--- src/rtl/sdram_port_arbiter_if.sv ---
// rtl/sdram_port_arbiter_if.sv - requester and controller-side signals of the SDRAM port arbiter
// master = clients plus controller model, slave = arbiter.
interface sdram_port_arbiter_if #(
  parameter int AW = 24
);
  logic          p0_req, p0_we, p0_ack;
  logic [AW-1:0] p0_addr;
  logic [15:0]   p0_din, p0_dout;
  logic [1:0]    p0_ds;
  logic          p1_req, p1_we, p1_ack;
  logic [AW-1:0] p1_addr;
  logic [15:0]   p1_din, p1_dout;
  logic [1:0]    p1_ds;
  logic          p2_req, p2_we, p2_ack;
  logic [AW-1:0] p2_addr;
  logic [15:0]   p2_din, p2_dout;
  logic [1:0]    p2_ds;
  logic          mem_req, mem_rfsh, mem_we, mem_ack, busy;
  logic [AW-1:0] mem_addr;
  logic [15:0]   mem_din, mem_dout;
  logic [1:0]    mem_ds;

  modport master (
    output p0_req, p0_we, p0_addr, p0_din, p0_ds,
    output p1_req, p1_we, p1_addr, p1_din, p1_ds,
    output p2_req, p2_we, p2_addr, p2_din, p2_ds,
    input  p0_ack, p0_dout, p1_ack, p1_dout, p2_ack, p2_dout,
    input  mem_req, mem_rfsh, mem_we, mem_addr, mem_din, mem_ds, busy,
    output mem_ack, mem_dout
  );

  modport slave (
    input  p0_req, p0_we, p0_addr, p0_din, p0_ds,
    input  p1_req, p1_we, p1_addr, p1_din, p1_ds,
    input  p2_req, p2_we, p2_addr, p2_din, p2_ds,
    output p0_ack, p0_dout, p1_ack, p1_dout, p2_ack, p2_dout,
    output mem_req, mem_rfsh, mem_we, mem_addr, mem_din, mem_ds, busy,
    input  mem_ack, mem_dout
  );
endinterface

--- src/rtl/sdram_port_arbiter.sv ---
// rtl/sdram_port_arbiter.sv - three-port SDRAM command arbiter with auto-refresh scheduling
// Serialises download, CPU and video accesses plus refresh onto one controller command port.
module sdram_port_arbiter #(
  parameter int AW               = 24,
  parameter int REFRESH_INTERVAL = 384,
  parameter int REFRESH_MAX      = 3
) (
  input  logic                clk_sys,
  input  logic                reset,
  sdram_port_arbiter_if.slave bus
);
  localparam int CW = $clog2(REFRESH_INTERVAL);
  localparam int PW = $clog2(REFRESH_MAX + 1);

  typedef enum logic [1:0] {S_IDLE, S_ISSUE, S_WAIT} state_t;
  typedef enum logic [1:0] {G_P0, G_P1, G_P2, G_RFSH} grant_t;

  state_t        state_q, state_d;
  grant_t        grant_q, grant_d, sel;
  logic          take, rfsh_grant, rexp;
  logic          rr_q, rr_d;
  logic [CW-1:0] rcnt_q, rcnt_d;
  logic [PW-1:0] pend_q, pend_d;
  logic          mem_req_q, mem_req_d, mem_rfsh_q, mem_rfsh_d;
  logic          mem_we_q, mem_we_d, busy_q, busy_d;
  logic [AW-1:0] mem_addr_q, mem_addr_d;
  logic [15:0]   mem_din_q, mem_din_d;
  logic [1:0]    mem_ds_q, mem_ds_d;
  logic [2:0]    ack_q, ack_d;
  logic [15:0]   dout_q [3];
  logic [15:0]   dout_d [3];

  // rr_q = 0 points at the CPU, 1 at video; only moves when both contend.
  always_comb begin
    take = 1'b1;
    sel  = G_P0;
    rr_d = rr_q;
    if (pend_q != '0) begin
      sel = G_RFSH;
    end else if (bus.p0_req) begin
      sel = G_P0;
    end else if (bus.p1_req && bus.p2_req) begin
      sel  = rr_q ? G_P2 : G_P1;
      rr_d = ~rr_q;
    end else if (bus.p1_req) begin
      sel = G_P1;
    end else if (bus.p2_req) begin
      sel = G_P2;
    end else begin
      take = 1'b0;
    end
    if (state_q != S_IDLE) begin
      take = 1'b0;
      rr_d = rr_q;
    end
  end

  always_comb begin
    state_d    = state_q;
    grant_d    = grant_q;
    mem_req_d  = 1'b0;
    mem_rfsh_d = mem_rfsh_q;
    mem_we_d   = mem_we_q;
    mem_addr_d = mem_addr_q;
    mem_din_d  = mem_din_q;
    mem_ds_d   = mem_ds_q;
    busy_d     = busy_q;
    ack_d      = '0;
    dout_d     = dout_q;

    rexp       = (rcnt_q == '0);
    rcnt_d     = rexp ? CW'(REFRESH_INTERVAL - 1) : rcnt_q - 1'b1;
    rfsh_grant = take && (sel == G_RFSH);
    pend_d     = pend_q;
    if (rexp && !rfsh_grant) begin
      if (pend_q != PW'(REFRESH_MAX)) pend_d = pend_q + 1'b1;
    end else if (!rexp && rfsh_grant) begin
      pend_d = pend_q - 1'b1;
    end

    case (state_q)
      S_IDLE: begin
        if (take) begin
          state_d    = S_ISSUE;
          grant_d    = sel;
          mem_req_d  = 1'b1;
          busy_d     = 1'b1;
          mem_rfsh_d = (sel == G_RFSH);
          case (sel)
            G_P0: begin
              mem_we_d = bus.p0_we; mem_addr_d = bus.p0_addr;
              mem_din_d = bus.p0_din; mem_ds_d = bus.p0_ds;
            end
            G_P1: begin
              mem_we_d = bus.p1_we; mem_addr_d = bus.p1_addr;
              mem_din_d = bus.p1_din; mem_ds_d = bus.p1_ds;
            end
            G_P2: begin
              mem_we_d = bus.p2_we; mem_addr_d = bus.p2_addr;
              mem_din_d = bus.p2_din; mem_ds_d = bus.p2_ds;
            end
            default: begin
              mem_we_d = 1'b0; mem_addr_d = '0;
              mem_din_d = '0; mem_ds_d = '0;
            end
          endcase
        end
      end
      S_ISSUE: state_d = S_WAIT;
      S_WAIT: begin
        if (bus.mem_ack) begin
          state_d    = S_IDLE;
          busy_d     = 1'b0;
          mem_rfsh_d = 1'b0;
          case (grant_q)
            G_P0: begin ack_d[0] = 1'b1; if (!mem_we_q) dout_d[0] = bus.mem_dout; end
            G_P1: begin ack_d[1] = 1'b1; if (!mem_we_q) dout_d[1] = bus.mem_dout; end
            G_P2: begin ack_d[2] = 1'b1; if (!mem_we_q) dout_d[2] = bus.mem_dout; end
            default: ;
          endcase
        end
      end
      default: state_d = S_IDLE;
    endcase
  end

  always_ff @(posedge clk_sys or posedge reset) begin
    if (reset) begin
      state_q    <= S_IDLE;
      grant_q    <= G_P0;
      rr_q       <= 1'b0;
      rcnt_q     <= CW'(REFRESH_INTERVAL - 1);
      pend_q     <= '0;
      mem_req_q  <= 1'b0;
      mem_rfsh_q <= 1'b0;
      mem_we_q   <= 1'b0;
      mem_addr_q <= '0;
      mem_din_q  <= '0;
      mem_ds_q   <= '0;
      busy_q     <= 1'b0;
      ack_q      <= '0;
      dout_q     <= '{16'h0, 16'h0, 16'h0};
    end else begin
      state_q    <= state_d;
      grant_q    <= grant_d;
      rr_q       <= rr_d;
      rcnt_q     <= rcnt_d;
      pend_q     <= pend_d;
      mem_req_q  <= mem_req_d;
      mem_rfsh_q <= mem_rfsh_d;
      mem_we_q   <= mem_we_d;
      mem_addr_q <= mem_addr_d;
      mem_din_q  <= mem_din_d;
      mem_ds_q   <= mem_ds_d;
      busy_q     <= busy_d;
      ack_q      <= ack_d;
      dout_q     <= dout_d;
    end
  end

  assign bus.mem_req  = mem_req_q;
  assign bus.mem_rfsh = mem_rfsh_q;
  assign bus.mem_we   = mem_we_q;
  assign bus.mem_addr = mem_addr_q;
  assign bus.mem_din  = mem_din_q;
  assign bus.mem_ds   = mem_ds_q;
  assign bus.busy     = busy_q;
  assign bus.p0_ack   = ack_q[0];
  assign bus.p1_ack   = ack_q[1];
  assign bus.p2_ack   = ack_q[2];
  assign bus.p0_dout  = dout_q[0];
  assign bus.p1_dout  = dout_q[1];
  assign bus.p2_dout  = dout_q[2];
endmodule
--- src/flat_wrapper.sv ---
// flat-port wrapper written by rule: the top's interface ports become plain ports
module sdram_port_arbiter_flat 
#(
  parameter int AW               = 24,
  parameter int REFRESH_INTERVAL = 384,
  parameter int REFRESH_MAX      = 3
)
  (clk_sys, reset, bus_p0_req, bus_p0_we, bus_p0_addr, bus_p0_din, bus_p0_ds, bus_p1_req, bus_p1_we, bus_p1_addr, bus_p1_din, bus_p1_ds, bus_p2_req, bus_p2_we, bus_p2_addr, bus_p2_din, bus_p2_ds, bus_p0_ack, bus_p0_dout, bus_p1_ack, bus_p1_dout, bus_p2_ack, bus_p2_dout, bus_mem_req, bus_mem_rfsh, bus_mem_we, bus_mem_addr, bus_mem_din, bus_mem_ds, bus_busy, bus_mem_ack, bus_mem_dout);
  sdram_port_arbiter_if #(.AW(AW)) bus_i ();
  input  logic clk_sys;
  input  logic reset;
  input wire logic [$bits(bus_i.p0_req)-1:0] bus_p0_req;
  input wire logic [$bits(bus_i.p0_we)-1:0] bus_p0_we;
  input wire logic [$bits(bus_i.p0_addr)-1:0] bus_p0_addr;
  input wire logic [$bits(bus_i.p0_din)-1:0] bus_p0_din;
  input wire logic [$bits(bus_i.p0_ds)-1:0] bus_p0_ds;
  input wire logic [$bits(bus_i.p1_req)-1:0] bus_p1_req;
  input wire logic [$bits(bus_i.p1_we)-1:0] bus_p1_we;
  input wire logic [$bits(bus_i.p1_addr)-1:0] bus_p1_addr;
  input wire logic [$bits(bus_i.p1_din)-1:0] bus_p1_din;
  input wire logic [$bits(bus_i.p1_ds)-1:0] bus_p1_ds;
  input wire logic [$bits(bus_i.p2_req)-1:0] bus_p2_req;
  input wire logic [$bits(bus_i.p2_we)-1:0] bus_p2_we;
  input wire logic [$bits(bus_i.p2_addr)-1:0] bus_p2_addr;
  input wire logic [$bits(bus_i.p2_din)-1:0] bus_p2_din;
  input wire logic [$bits(bus_i.p2_ds)-1:0] bus_p2_ds;
  output wire logic [$bits(bus_i.p0_ack)-1:0] bus_p0_ack;
  output wire logic [$bits(bus_i.p0_dout)-1:0] bus_p0_dout;
  output wire logic [$bits(bus_i.p1_ack)-1:0] bus_p1_ack;
  output wire logic [$bits(bus_i.p1_dout)-1:0] bus_p1_dout;
  output wire logic [$bits(bus_i.p2_ack)-1:0] bus_p2_ack;
  output wire logic [$bits(bus_i.p2_dout)-1:0] bus_p2_dout;
  output wire logic [$bits(bus_i.mem_req)-1:0] bus_mem_req;
  output wire logic [$bits(bus_i.mem_rfsh)-1:0] bus_mem_rfsh;
  output wire logic [$bits(bus_i.mem_we)-1:0] bus_mem_we;
  output wire logic [$bits(bus_i.mem_addr)-1:0] bus_mem_addr;
  output wire logic [$bits(bus_i.mem_din)-1:0] bus_mem_din;
  output wire logic [$bits(bus_i.mem_ds)-1:0] bus_mem_ds;
  output wire logic [$bits(bus_i.busy)-1:0] bus_busy;
  input wire logic [$bits(bus_i.mem_ack)-1:0] bus_mem_ack;
  input wire logic [$bits(bus_i.mem_dout)-1:0] bus_mem_dout;
  assign bus_i.p0_req = bus_p0_req;
  assign bus_i.p0_we = bus_p0_we;
  assign bus_i.p0_addr = bus_p0_addr;
  assign bus_i.p0_din = bus_p0_din;
  assign bus_i.p0_ds = bus_p0_ds;
  assign bus_i.p1_req = bus_p1_req;
  assign bus_i.p1_we = bus_p1_we;
  assign bus_i.p1_addr = bus_p1_addr;
  assign bus_i.p1_din = bus_p1_din;
  assign bus_i.p1_ds = bus_p1_ds;
  assign bus_i.p2_req = bus_p2_req;
  assign bus_i.p2_we = bus_p2_we;
  assign bus_i.p2_addr = bus_p2_addr;
  assign bus_i.p2_din = bus_p2_din;
  assign bus_i.p2_ds = bus_p2_ds;
  assign bus_p0_ack = bus_i.p0_ack;
  assign bus_p0_dout = bus_i.p0_dout;
  assign bus_p1_ack = bus_i.p1_ack;
  assign bus_p1_dout = bus_i.p1_dout;
  assign bus_p2_ack = bus_i.p2_ack;
  assign bus_p2_dout = bus_i.p2_dout;
  assign bus_mem_req = bus_i.mem_req;
  assign bus_mem_rfsh = bus_i.mem_rfsh;
  assign bus_mem_we = bus_i.mem_we;
  assign bus_mem_addr = bus_i.mem_addr;
  assign bus_mem_din = bus_i.mem_din;
  assign bus_mem_ds = bus_i.mem_ds;
  assign bus_busy = bus_i.busy;
  assign bus_i.mem_ack = bus_mem_ack;
  assign bus_i.mem_dout = bus_mem_dout;
  sdram_port_arbiter #(.AW(AW), .REFRESH_INTERVAL(REFRESH_INTERVAL), .REFRESH_MAX(REFRESH_MAX)) u_core (.clk_sys(clk_sys), .reset(reset), .bus(bus_i));
endmodule
--- config.mk ---
export PLATFORM = ihp-sg13g2
export DESIGN_NAME = sdram_port_arbiter_flat
export DESIGN_NICKNAME = d
export VERILOG_FILES = /design/src/rtl/sdram_port_arbiter_if.sv /design/src/rtl/sdram_port_arbiter.sv /design/src/flat_wrapper.sv
export SDC_FILE = /design/constraint.sdc
export NUM_CORES = 1
export LEC_CHECK = 0
export ABC_AREA = 1
export BUFFER_PORTS_ARGS = -buffer_cell sg13g2_buf_2
export CAP_MARGIN = 15
export CORE_MARGIN = 20
export CORE_UTILIZATION = 54
export DETAILED_ROUTE_END_ITERATION = 10
export GPL_TIMING_DRIVEN = 0
export PLACE_DENSITY = 0.95
export SLEW_MARGIN = 20
export SYNTH_ARGS = -nofsm -noshare
export SYNTH_HDL_FRONTEND = slang
export SYNTH_SLANG_ARGS = --single-unit
--- constraint.sdc ---
create_clock -name clk_sys -period 4.2 [get_ports clk_sys]
set_input_delay 0.84 -clock clk_sys [delete_from_list [all_inputs] [get_ports clk_sys]]
set_output_delay 0.84 -clock clk_sys [all_outputs]
set_load 0.01 [all_outputs]
==> impl_results.md, run 1 <==
* Status: finished with violations
* Violated checks: fanout limit
* Post-route ant nets at 0
* Reg-to-Reg Start: u_core.state_q[0]
* Pins over their fanout limit at 1
* Clock power frac at 21.2%
* Power Total at 4.362 mW
* Wire length of the first global-routing pass at 44060 um
* Vias per inst at 5.827
* Root Driver: buf_4
* Slew HR at 89.65%
* Fill count at 759
* Largest net degree at the start of global routing at 17
* Final Util at 75.96%
* Critical Path RT at 4.49 ns
* Antenna violations before repair at 0
* Initial core utilization at 56.12%
* Routed wire per std cell at 29.81 um
* DR iter-0 viols at 351
* CTS tree: built
* Clk sinks at 113
* Mean post-synth cell area at 15.81 sq um
* Hold_sp: u_core.rcnt_q[1]
* Mapped Nets at 791
* # IOs at 248
* Worst hold slack at 0.2778 ns
* Internal Pwr Total at 3.159 mW
* Die H at 176.9 um
* Die W at 176.9 um
* Critical Path Sink Type: flip-flop
* Worst path arrival time at 2.08 ns
* Rows at 35
* Setup_tns at 0 ns
* Comb power frac at 28.0%
* N_taps at 0
* Number of global-route vias before repair at 5830
* Leading cell type in the layout, fill and taps excluded: buf_2
* Crit Path Class: in2reg
* Crit path launch: bus_p2_req
* Share of cells above drive strength 1 at 34.79%
* Post-CTS Setup Inserts at 0
* Gr usage total at 12.82%
* Layout net count at 1144
* 1st-pass router iterations at 5
* Gate Count Post-Synth at 640
* Hpwl dp at 23390 um
* Final hold vios at 0
* Sequential share of the synthesized area at 54.70%
* CTS buffer count at 49
* Crit path max fanout at 8
* Maxcap violations at 0
* Worst-margin pin slew at 0.2594 ns
* Sequential share of power at 50.8%
* Period utilization at 42.72%
* Area delta synth->final at 35.35%
* Worst Hold Class: reg2reg
* Crit path time final at 1.794 ns
* Post-synth top flop: dfrbpq_1
* Pins Over Slew Limit at 0
* Cell area power density at 318.4 nW/um^2
* Clock Pin Slew Worst Setup and Hold Paths at 0.04 ns
* IO Port Bufs at 247
* Max VDD drop at 4.378 mV
* Drt drc at 0
* Via count at 5862
* Worst skew pair latency at 0.42 ns
* GRT Residual Overflow at 0
* Post-synth cell types at 23
* Unrepaired setup endpoints after global routing: false
* Most frequent cells in the layout: 259 x buf_2, 142 x nand2_1, 113 x dfrbpq_1
* CP startpoint kind: input pin
* Total core area at 18040 sq um
* Mapped cell area at 10120 sq um
* Final GP Congestion at 0.6111
* Fmax at 557.4 MHz
* Post-synthesis register bit count at 113
* Net Sw Power at 1.203 mW
* # hold bufs at CTS at 0
* Post-cts sizing count at 0
* Switch share at 27.58%
* Diode count at 0
* Syn. warnings at 1
* Htree depth at 5
* Die area at 31290 sq um
* Max clock buf depth at 3
* Clk_skew at 0.01040 ns
* Total Wirelength at 29990 um
* P_leak at 384.3 nW
* Final Setup Violations at 0
-- worst paths after layout --
check / to / slack, ns / depth (start not counted)
setup / recovery: u_core.bus.mem_addr[4] / 2.41 / 10
hold / removal: u_core.rcnt_q[1] / 0.28 / 1
setup reg to reg: u_core.bus.mem_addr[4] / 2.57 / 10
hold reg to reg: u_core.rcnt_q[1] / 0.28 / 1
max in group asynchronous: u_core.bus.mem_addr[22] / 2.64 / 5
min in group asynchronous: u_core.rcnt_q[8] / 0.85 / 3
-- power by group through the flow --
| stage | clock, mW | sequential (mW) | combinational, mW |
|---|---|---|---|
| 6_report | 0.926 | 2.22 | 1.22 |
| 3_5_place_dp | 0 | 2.22 | 1.20 |
| 2_1_floorplan | 0 | 2.29 | 0.518 |
| 3_3_place_gp | 0 | 2.21 | 1.11 |
| 5_1_grt | 0.986 | 2.24 | 1.34 |
| 4_1_cts | 0.923 | 2.21 | 1.22 |
-- per-layer routing --
layer / vias to the layer above / GRT usage, % / wire (um)
Metal1: 2868 / - / -
Metal2: 2703 / 33.50 / 15590
Metal3: 284 / 18.53 / 12400
Metal4: 7 / 1.198 / 1971
Metal5: - / 0 / 30
-- sequential cells by signal, summed over array words and instances (netlist names) --
signal / flops
u_core.rcnt_q: 9
u_core.bus.mem_ds: 2
u_core.bus.p2_dout: 16
u_core.bus.mem_din: 16
u_core.bus.busy: 1
u_core.bus.p1_dout: 16
u_core.pend_q: 2
u_core.ack_q: 3
u_core.bus.mem_rfsh: 1
u_core.bus.mem_req: 1
u_core.state_q: 2
u_core.rr_q: 1
u_core.grant_q: 2
u_core.bus.p0_dout: 16
u_core.bus.mem_addr: 24
u_core.bus.mem_we: 1
-- cell type report --
class	instances	area (sq um)	area share (%)
Multi-Input combinational cell	454	3799	27.74
Inverter	34	185.1	1.351
Clock inverter	15	81.65	0.5960
Timing Repair Buffer	302	2640	19.27
Clock buffer	49	856.4	6.252
Sequential cell	113	5536	40.41
Buffer	39	600.6	4.384
-- logic make-up (layout without fill, tap and decap cells) --
family | count (synthesis) | count (layout) | synth area share [%]
flops | 113 | 113 | 54.70
xor+xnor | 6 | 6 | 0.8605
compound gates | 106 | 106 | 9.591
simple gates | 342 | 342 | 27.09
buf+inv | 73 | 439 | 7.763
-- cell usage after synthesis (all sizes together), types with 3 or more instances --
cell	n	share of area, %
o21ai	52	4.7
dfrbpq	113	55
xor2	3	0.43
nor2	91	6.6
nand2b	3	0.27
xnor2	3	0.43
inv	34	1.8
buf	39	5.9
nor2b	46	4.2
a21oi	53	4.8
nor3	6	0.90
nand3	47	4.2
nand2	147	11
-- through the flow --
step,instance area [sq um],worst slack (ns),instances
after floorplan,10120,1.213,640
after global placement,12360,0.4813,887
after detailed placement,12760,2.044,942
after CTS,13700,2.428,1006
after global routing,13700,2.369,1006
final,13700,2.406,1006
-- worst max-delay path, cell delays in order --
cell     delay, ns
buf_2         0.08
nor2_1        0.06
a21oi_2       0.13
buf_4         0.14
buf_1         0.22
buf_8         0.14
buf_1         0.17
nand2_1       0.09
nor2_1        0.11
a21oi_1       0.11
(Power assumes the default switching activity.)
==> run 2: changes to the inputs <==
CORE_UTILIZATION = 45   (was 54)
PLACE_DENSITY = 0.89   (was 0.95)
clock period = 1.55 ns   (was 4.2 ns; I/O delays follow)
==> run 2 against run 1 <==
  * The flow still finishes with violations (fanout limit)
  * Routed wire length grew 1.3%
  * Global-route usage shrank 1.6 points
  * Register-to-register slack lost 2.4 ns
  * Largest power group unchanged
  * Highest routed layer unchanged
==> impl_results.md, run 2 (synthesized netlist as in run 1, its figures left out) <==
* Status: finished with violations
* Violated checks: fanout limit
* Metal2 GRT Util at 27.89%
* # IOs at 248
* Most frequent cells in the layout: 265 x buf_2, 142 x nand2_1, 113 x dfrbpq_1
* CP peak stage delay at 0.20 ns
* Die H at 190.0 um
* N_taps at 0
* Area delta synth->final at 41.81%
* Critical Path Sink Type: flip-flop
* Crit path max fanout at 8
* Via count at 5729
* Die area at 36090 sq um
* Post-CTS Setup Inserts at 0
* Crit Path Class: reg2reg
* Max reg flops at 24
* Diode count at 0
* Pins over their fanout limit at 1
* Htree depth at 5
* Busiest grt layer: Metal2
* Layout net count at 1143
* Crit path cell chain: nor2_2, inv_1, a21oi_2, buf_4, buf_2, buf_2, buf_1, nor2_1, a21oi_1
* Wire length of the first global-routing pass at 44600 um
* Pins Over Slew Limit at 0
* Max clock buf depth at 3
* Final Setup Violations at 0
* Number of global-route vias before repair at 5876
* Clk sinks at 113
* Final GP Congestion at 0.6327
* Critical Path RT at 1.77 ns
* P_leak at 578.8 nW
* GRT Metal4 Usage at 0.3956%
* Slew HR at 89.83%
* Leading cell type in the layout, fill and taps excluded: buf_2
* Antenna violations before repair at 0
* Metal3 usage at 17.83%
* Routed wire per std cell at 30.23 um
* Most frequent CP cell: buf_2
* GRT Residual Overflow at 0
* Power Total at 13.64 mW
* Cell area power density at 950.3 nW/um^2
* Post-route ant nets at 0
* Worst path arrival time at 1.64 ns
* Clk_skew at 0.006396 ns
* Final hold vios at 0
* Total Wirelength at 30380 um
* Vias per inst at 5.700
* Fmax at 707.1 MHz
* Worst Hold Class: in2reg
* CP max-delay cell: dfrbpq_1
* CTS buffer count at 49
* Max VDD drop at 31.76 mV
* # hold bufs at CTS at 0
* Worst-margin pin slew at 0.2551 ns
* Maxcap violations at 0
* Rows at 38
* Total core area at 21510 sq um
* Area post-placement at 12760 sq um
* Share of cells above drive strength 1 at 35.52%
* Crit path time final at 1.414 ns
* Final design area excluding fillers at 14350 sq um
* Final Util at 66.72%
* Root Driver: buf_8
* Unrepaired setup endpoints after global routing: false
* Worst hold slack at 0.1315 ns
* IO Port Bufs at 247
* Clock Pin Slew Worst Setup and Hold Paths at 0.02 ns
* Drt drc at 0
* Hpwl dp at 23070 um
* Period utilization at 91.23%
* Initial core utilization at 47.05%
* CTS tree: built
* Worst skew pair latency at 0.36 ns
* Die W at 190.0 um
* Largest net degree at the start of global routing at 17
* 1st-pass router iterations at 4
* CP startpoint kind: flip-flop
* Gr usage total at 11.23%
* DR iter-0 viols at 421
==> run 2: cell count changes in the layout (fill, tap and decap cells not counted), sizes merged <==
cell,previous run,this run
buf,390,389
==> run 2: path summary, 6_finish.rpt <==
kind                                    from                       to  slack, ns  cells after the start
max                        u_core.state_q[1]   u_core.bus.mem_addr[2]       0.14                      9
min                          bus_p0_addr[18]  u_core.bus.mem_addr[18]       0.13                      3
max reg2reg                u_core.state_q[1]   u_core.bus.mem_addr[2]       0.14                      9
min reg2reg                 u_core.rcnt_q[0]         u_core.rcnt_q[0]       0.28                      1
max in group asynchronous              reset    u_core.bus.p1_dout[5]       0.39                      6
min in group asynchronous              reset         u_core.pend_q[1]       0.35                      3
==> run 2: through the flow <==
stage	setup WS (ns)	TNS [ns]	instances
floorplan	0.04203	0	640
CTS	0.006448	0	1005
detailed placement	-0.07024	-0.9344	941
finish	0.1359	0	1005
global placement	-0.4165	-44.14	887
global route	0.01633	0	1005
==> run 2: layout make-up <==
cell class	instances	area [sq um]
fill	1001	7160
sequential	113	5536
multi-input combinational	454	3799
timing repair buffer	301	2644
clock buffer	49	1504
buffer	39	600.6
inverter	34	186.9
clock inverter	15	81.65
==> run 2: what timing repair did <==
action	4_1_cts	5_1_grt
cloned	0	0
gates resized for setup	1	5
setup endpoints to repair	4	26
==> run 2: worst max-delay path, delay by kind of cell, from the launching register on <==
family | cells | cell delay, ns
AO/OA/AOI/OAI | 2 | 0.23
buffers and inverters | 5 | 0.68
flip-flops | 1 | 0.20
AND/OR/NAND/NOR | 2 | 0.17
==> run 2: power by group <==
part           switching (mW)  internal, mW  total (mW)
clock                    1.23          3.08        4.31
combinational            1.85          1.43        3.28
sequential              0.455          5.59        6.04
total                    3.54          10.1        13.6
==> run 2: metal layers <==
layer / share of wire [%] / vias to the layer above / routed length, um
Metal5: 0.033 / - / 10
Metal4: 4.1 / 3 / 1238
Metal3: 45 / 200 / 13600
Metal2: 51 / 2655 / 15540
Metal1: - / 2871 / -
==> run 3: changes to the inputs <==
--- a/config.mk
+++ b/config.mk
@@ -6,9 +6,9 @@
 export NUM_CORES = 1
 export LEC_CHECK = 0
-export ABC_AREA = 1
+export ABC_AREA = 0
 export BUFFER_PORTS_ARGS = -buffer_cell sg13g2_buf_2
 export CAP_MARGIN = 15
 export CORE_MARGIN = 20
-export CORE_UTILIZATION = 45
+export CORE_UTILIZATION = 44
 export DETAILED_ROUTE_END_ITERATION = 10
 export GPL_TIMING_DRIVEN = 0
==> constraint.sdc (replaced) <==
create_clock -name clk_sys -period 1.55 [get_ports clk_sys]
set_input_delay 0.155 -clock clk_sys [delete_from_list [all_inputs] [get_ports clk_sys]]
set_output_delay 0.155 -clock clk_sys [all_outputs]
set_load 0.01 [all_outputs]
==> run 3 against run 2 <==
  * The run still ends with fanout limit unresolved
  * Count of clock-buffer cells in the layout stayed put
  * Critical path depth is the same
  * Area after synthesis decreased by 9.7%
  * Via count is 12% lower
  * Critical endpoint is now u_core.bus.mem_addr[4]
  * Global-route usage is 0.41 points lower
  * Register-to-register slack got worse by 0.04 ns
  * Cell area is 2.9% lower
  * Clock skew grew 0.0090 ns
  * Worst hold slack worse by 0.13 ns
  * First-iteration DRC count down 15%
  * Clock power about the same
==> impl_results.md, run 3 <==
* Status: finished with violations
* Violated checks: fanout limit
* Fmax at 689.7 MHz
* P_leak at 529.4 nW
* WP buf/inv at 5
* Synth area leader: dfrbpq_1
* Diode count at 0
* Wire length of the first global-routing pass at 40150 um
* Hold depth at 3
* Gr usage total at 10.82%
* Post-route ant nets at 0
* Vias per inst at 6.059
* Final Util at 69.40%
* R2R cell count at 9
* Mux cell area share after synthesis at 9.537%
* Sequential share of the synthesized area at 60.62%
* Share of cells above drive strength 1 at 39.90%
* Routed wire per std cell at 33.72 um
* Unrepaired setup endpoints after global routing: false
* Mean post-synth cell area at 20.86 sq um
* Clock Pin Slew Worst Setup and Hold Paths at 0.03 ns
* Post-synth cell types at 29
* Most frequent CP cell: buf_2
* Hold_sp: bus_p1_addr[0]
* Crit Path Class: reg2reg
* Cell area power density at 979.0 nW/um^2
* Reg-to-Reg Start: u_core.pend_q[0]
* Crit path launch: u_core.pend_q[0]
* Top-count cell post-synth: dfrbpq_1
* Period utilization at 93.55%
* CTS buffer count at 49
* Rows at 37
* Final hold vios at 0
* GRT Residual Overflow at 0
* Syn. warnings at 1
* Worst skew pair latency at 0.37 ns
* Cell family with most CP delay: buffers and inverters
* Gate Count Post-Synth at 438
* Worst Hold End: u_core.bus.mem_addr[0]
* Most frequent cells in the layout: 259 x buf_2, 113 x dfrbpq_1, 86 x a22oi_1
* Internal Pwr Total at 10.28 mW
* Number of global-route vias before repair at 5115
* Crit path cell chain: or3_2, o21ai_1, buf_2, buf_4, buf_2, buf_1, buf_2, a21oi_1, a22oi_1
* Critical Path Sink Type: flip-flop
* Area delta synth->final at 52.49%
* Xor/xnor share of the synthesized area at 1.272%
* Clk_skew at 0.01540 ns
* Post-synth top flop: dfrbpq_1
* Root Driver: buf_8
* Leading cell type in the layout, fill and taps excluded: buf_2
* Drt drc at 0
* Initial core utilization at 45.51%
* Layout net count at 970
* Critical Path RT at 1.78 ns
* CTS tree: built
* Mapped Nets at 589
* # IOs at 248
* Synth top area share at 60.62%
* Routed Metal2 length at 13620 um
* Setup_tns at 0 ns
* Pins Over Slew Limit at 0
* Die W at 184.1 um
* Clock power frac at 31.6%
* CP max-delay cell: dfrbpq_1
* Largest net degree at the start of global routing at 17
* Slack of the worst reg-to-reg path at 0.10 ns
* Crit path time final at 1.450 ns
* Reg2Reg Capture Point: u_core.bus.mem_addr[4]
* Mapped cell area at 9136 sq um
* Pins over their fanout limit at 1
* Simple-gate share of the synthesized area at 4.709%
* Total Wirelength at 28050 um
* Max VDD drop at 12.19 mV
* Commonest cells in the netlist: 113 x dfrbpq_1, 86 x a22oi_1, 55 x inv_1
* Post-synthesis compound-gate area fraction at 15.66%
* Post-synthesis register bit count at 113
* 1st-pass router iterations at 4
* Htree depth at 5
* Die H at 184.1 um
* Switch share at 24.61%
* Clk sinks at 113
* Comb power frac at 23.5%
* Sequential share of power at 44.9%
* Total core area at 20070 sq um
* Top post-synthesis cells by area: dfrbpq_1 61%, a22oi_1 10%, mux2_1 9.5%
* WL Metal3 at 13300 um
* Power Total at 13.64 mW
* Final Setup Violations at 0
* Largest family of logic cells by synthesized area: compound AO/OA/AOI/OAI gates
* Max clock buf depth at 3
* Via count at 5041
* Worst path arrival time at 1.68 ns
* Final GP Congestion at 0.6401
* Max reg flops at 24
* IO Port Bufs at 247
* Antenna violations before repair at 0
* Slew HR at 85.31%
* Worst Hold Class: in2reg
* DR iter-0 viols at 357
* Die area at 33890 sq um
* Crit path max fanout at 8
* N_taps at 0
* Net Sw Power at 3.356 mW
* CP peak stage delay at 0.23 ns
* Hpwl dp at 20510 um
* CP startpoint kind: flip-flop
* Maxcap violations at 0
* Metal4 WL at 1124 um
* Worst-margin pin slew at 0.3683 ns
## run 3: area by class of cell
class                   instances  area, sq um
plain buffers                  30        451.8
clock buffers                  49         1504
clock inverters                15        81.65
fillers                       846         6142
inverters                      55        301.2
multi-input cells             240         2856
flip-flops and latches        113         5536
repair buffers                330         3201
## run 3: power by group through the flow
| stage | sequential [mW] | combinational, mW | clock, mW |
|---|---|---|---|
| finish | 6.12 | 3.20 | 4.31 |
| global route | 6.21 | 3.45 | 4.50 |
| CTS | 6.11 | 3.13 | 4.33 |
| detailed placement | 6.09 | 3.05 | 0 |
| global placement | 6.07 | 2.86 | 0 |
| floorplan | 6.26 | 1.24 | 0 |
## run 3: routing by layer
layer / part of all wire [%] / vias to the layer above / track usage, %
Metal5: 0 / - / 0
Metal4: 4.0 / 0 / 0.2143
Metal3: 47 / 200 / 17.77
Metal2: 49 / 2402 / 26.29
Metal1: - / 2439 / -
## run 3: cells by family after synthesis
logic type / Yosys count
buffers and inverters: 85
flip-flops: 113
multiplexers: 48
XOR/XNOR: 8
AND/OR/NAND/NOR: 44
AO/OA/AOI/OAI: 140
## run 3: worst max path at each step
stage	endpoint	slack, ns	cells after the start
after floorplan	u_core.ack_q[0]	0.20	1
after detailed placement	u_core.bus.mem_din[3]	-0.01	6
after global placement	u_core.bus.mem_addr[0]	-0.21	2
final	u_core.bus.mem_addr[4]	0.10	9
after CTS	u_core.bus.mem_din[3]	0.006	6
after global routing	u_core.bus.p1_dout[3]	0.005	6
## run 3: stage by stage
stage / area [sq um] / setup WS (ns) / cells / hold slack (ns)
2_1_floorplan: 9137 / 0.1970 / 438 / 0.2360
3_3_place_gp: 11380 / -0.2051 / 685 / 0.2694
3_5_place_dp: 11700 / -0.01025 / 729 / 0.2730
4_1_cts: 13850 / 0.005709 / 827 / 0.0001693
5_1_grt: 13930 / 0.004571 / 832 / 0.0004098
6_report: 13930 / 0.1000 / 832 / 0.003531
## run 3: timing repair
item / in CTS / in global routing
setup endpoints to repair: 16 / 38
hold endpoints to repair: 52 / 2
setup buffers: 0 / 3
gates resized for setup: 2 / 6
pin swaps: 0 / 2
hold buffers: 34 / 2
## run 3: worst min-delay path, cell delays in order
cell and delay (ns):
buf_2 0.06, a21oi_1 0.06, a22oi_1 0.05
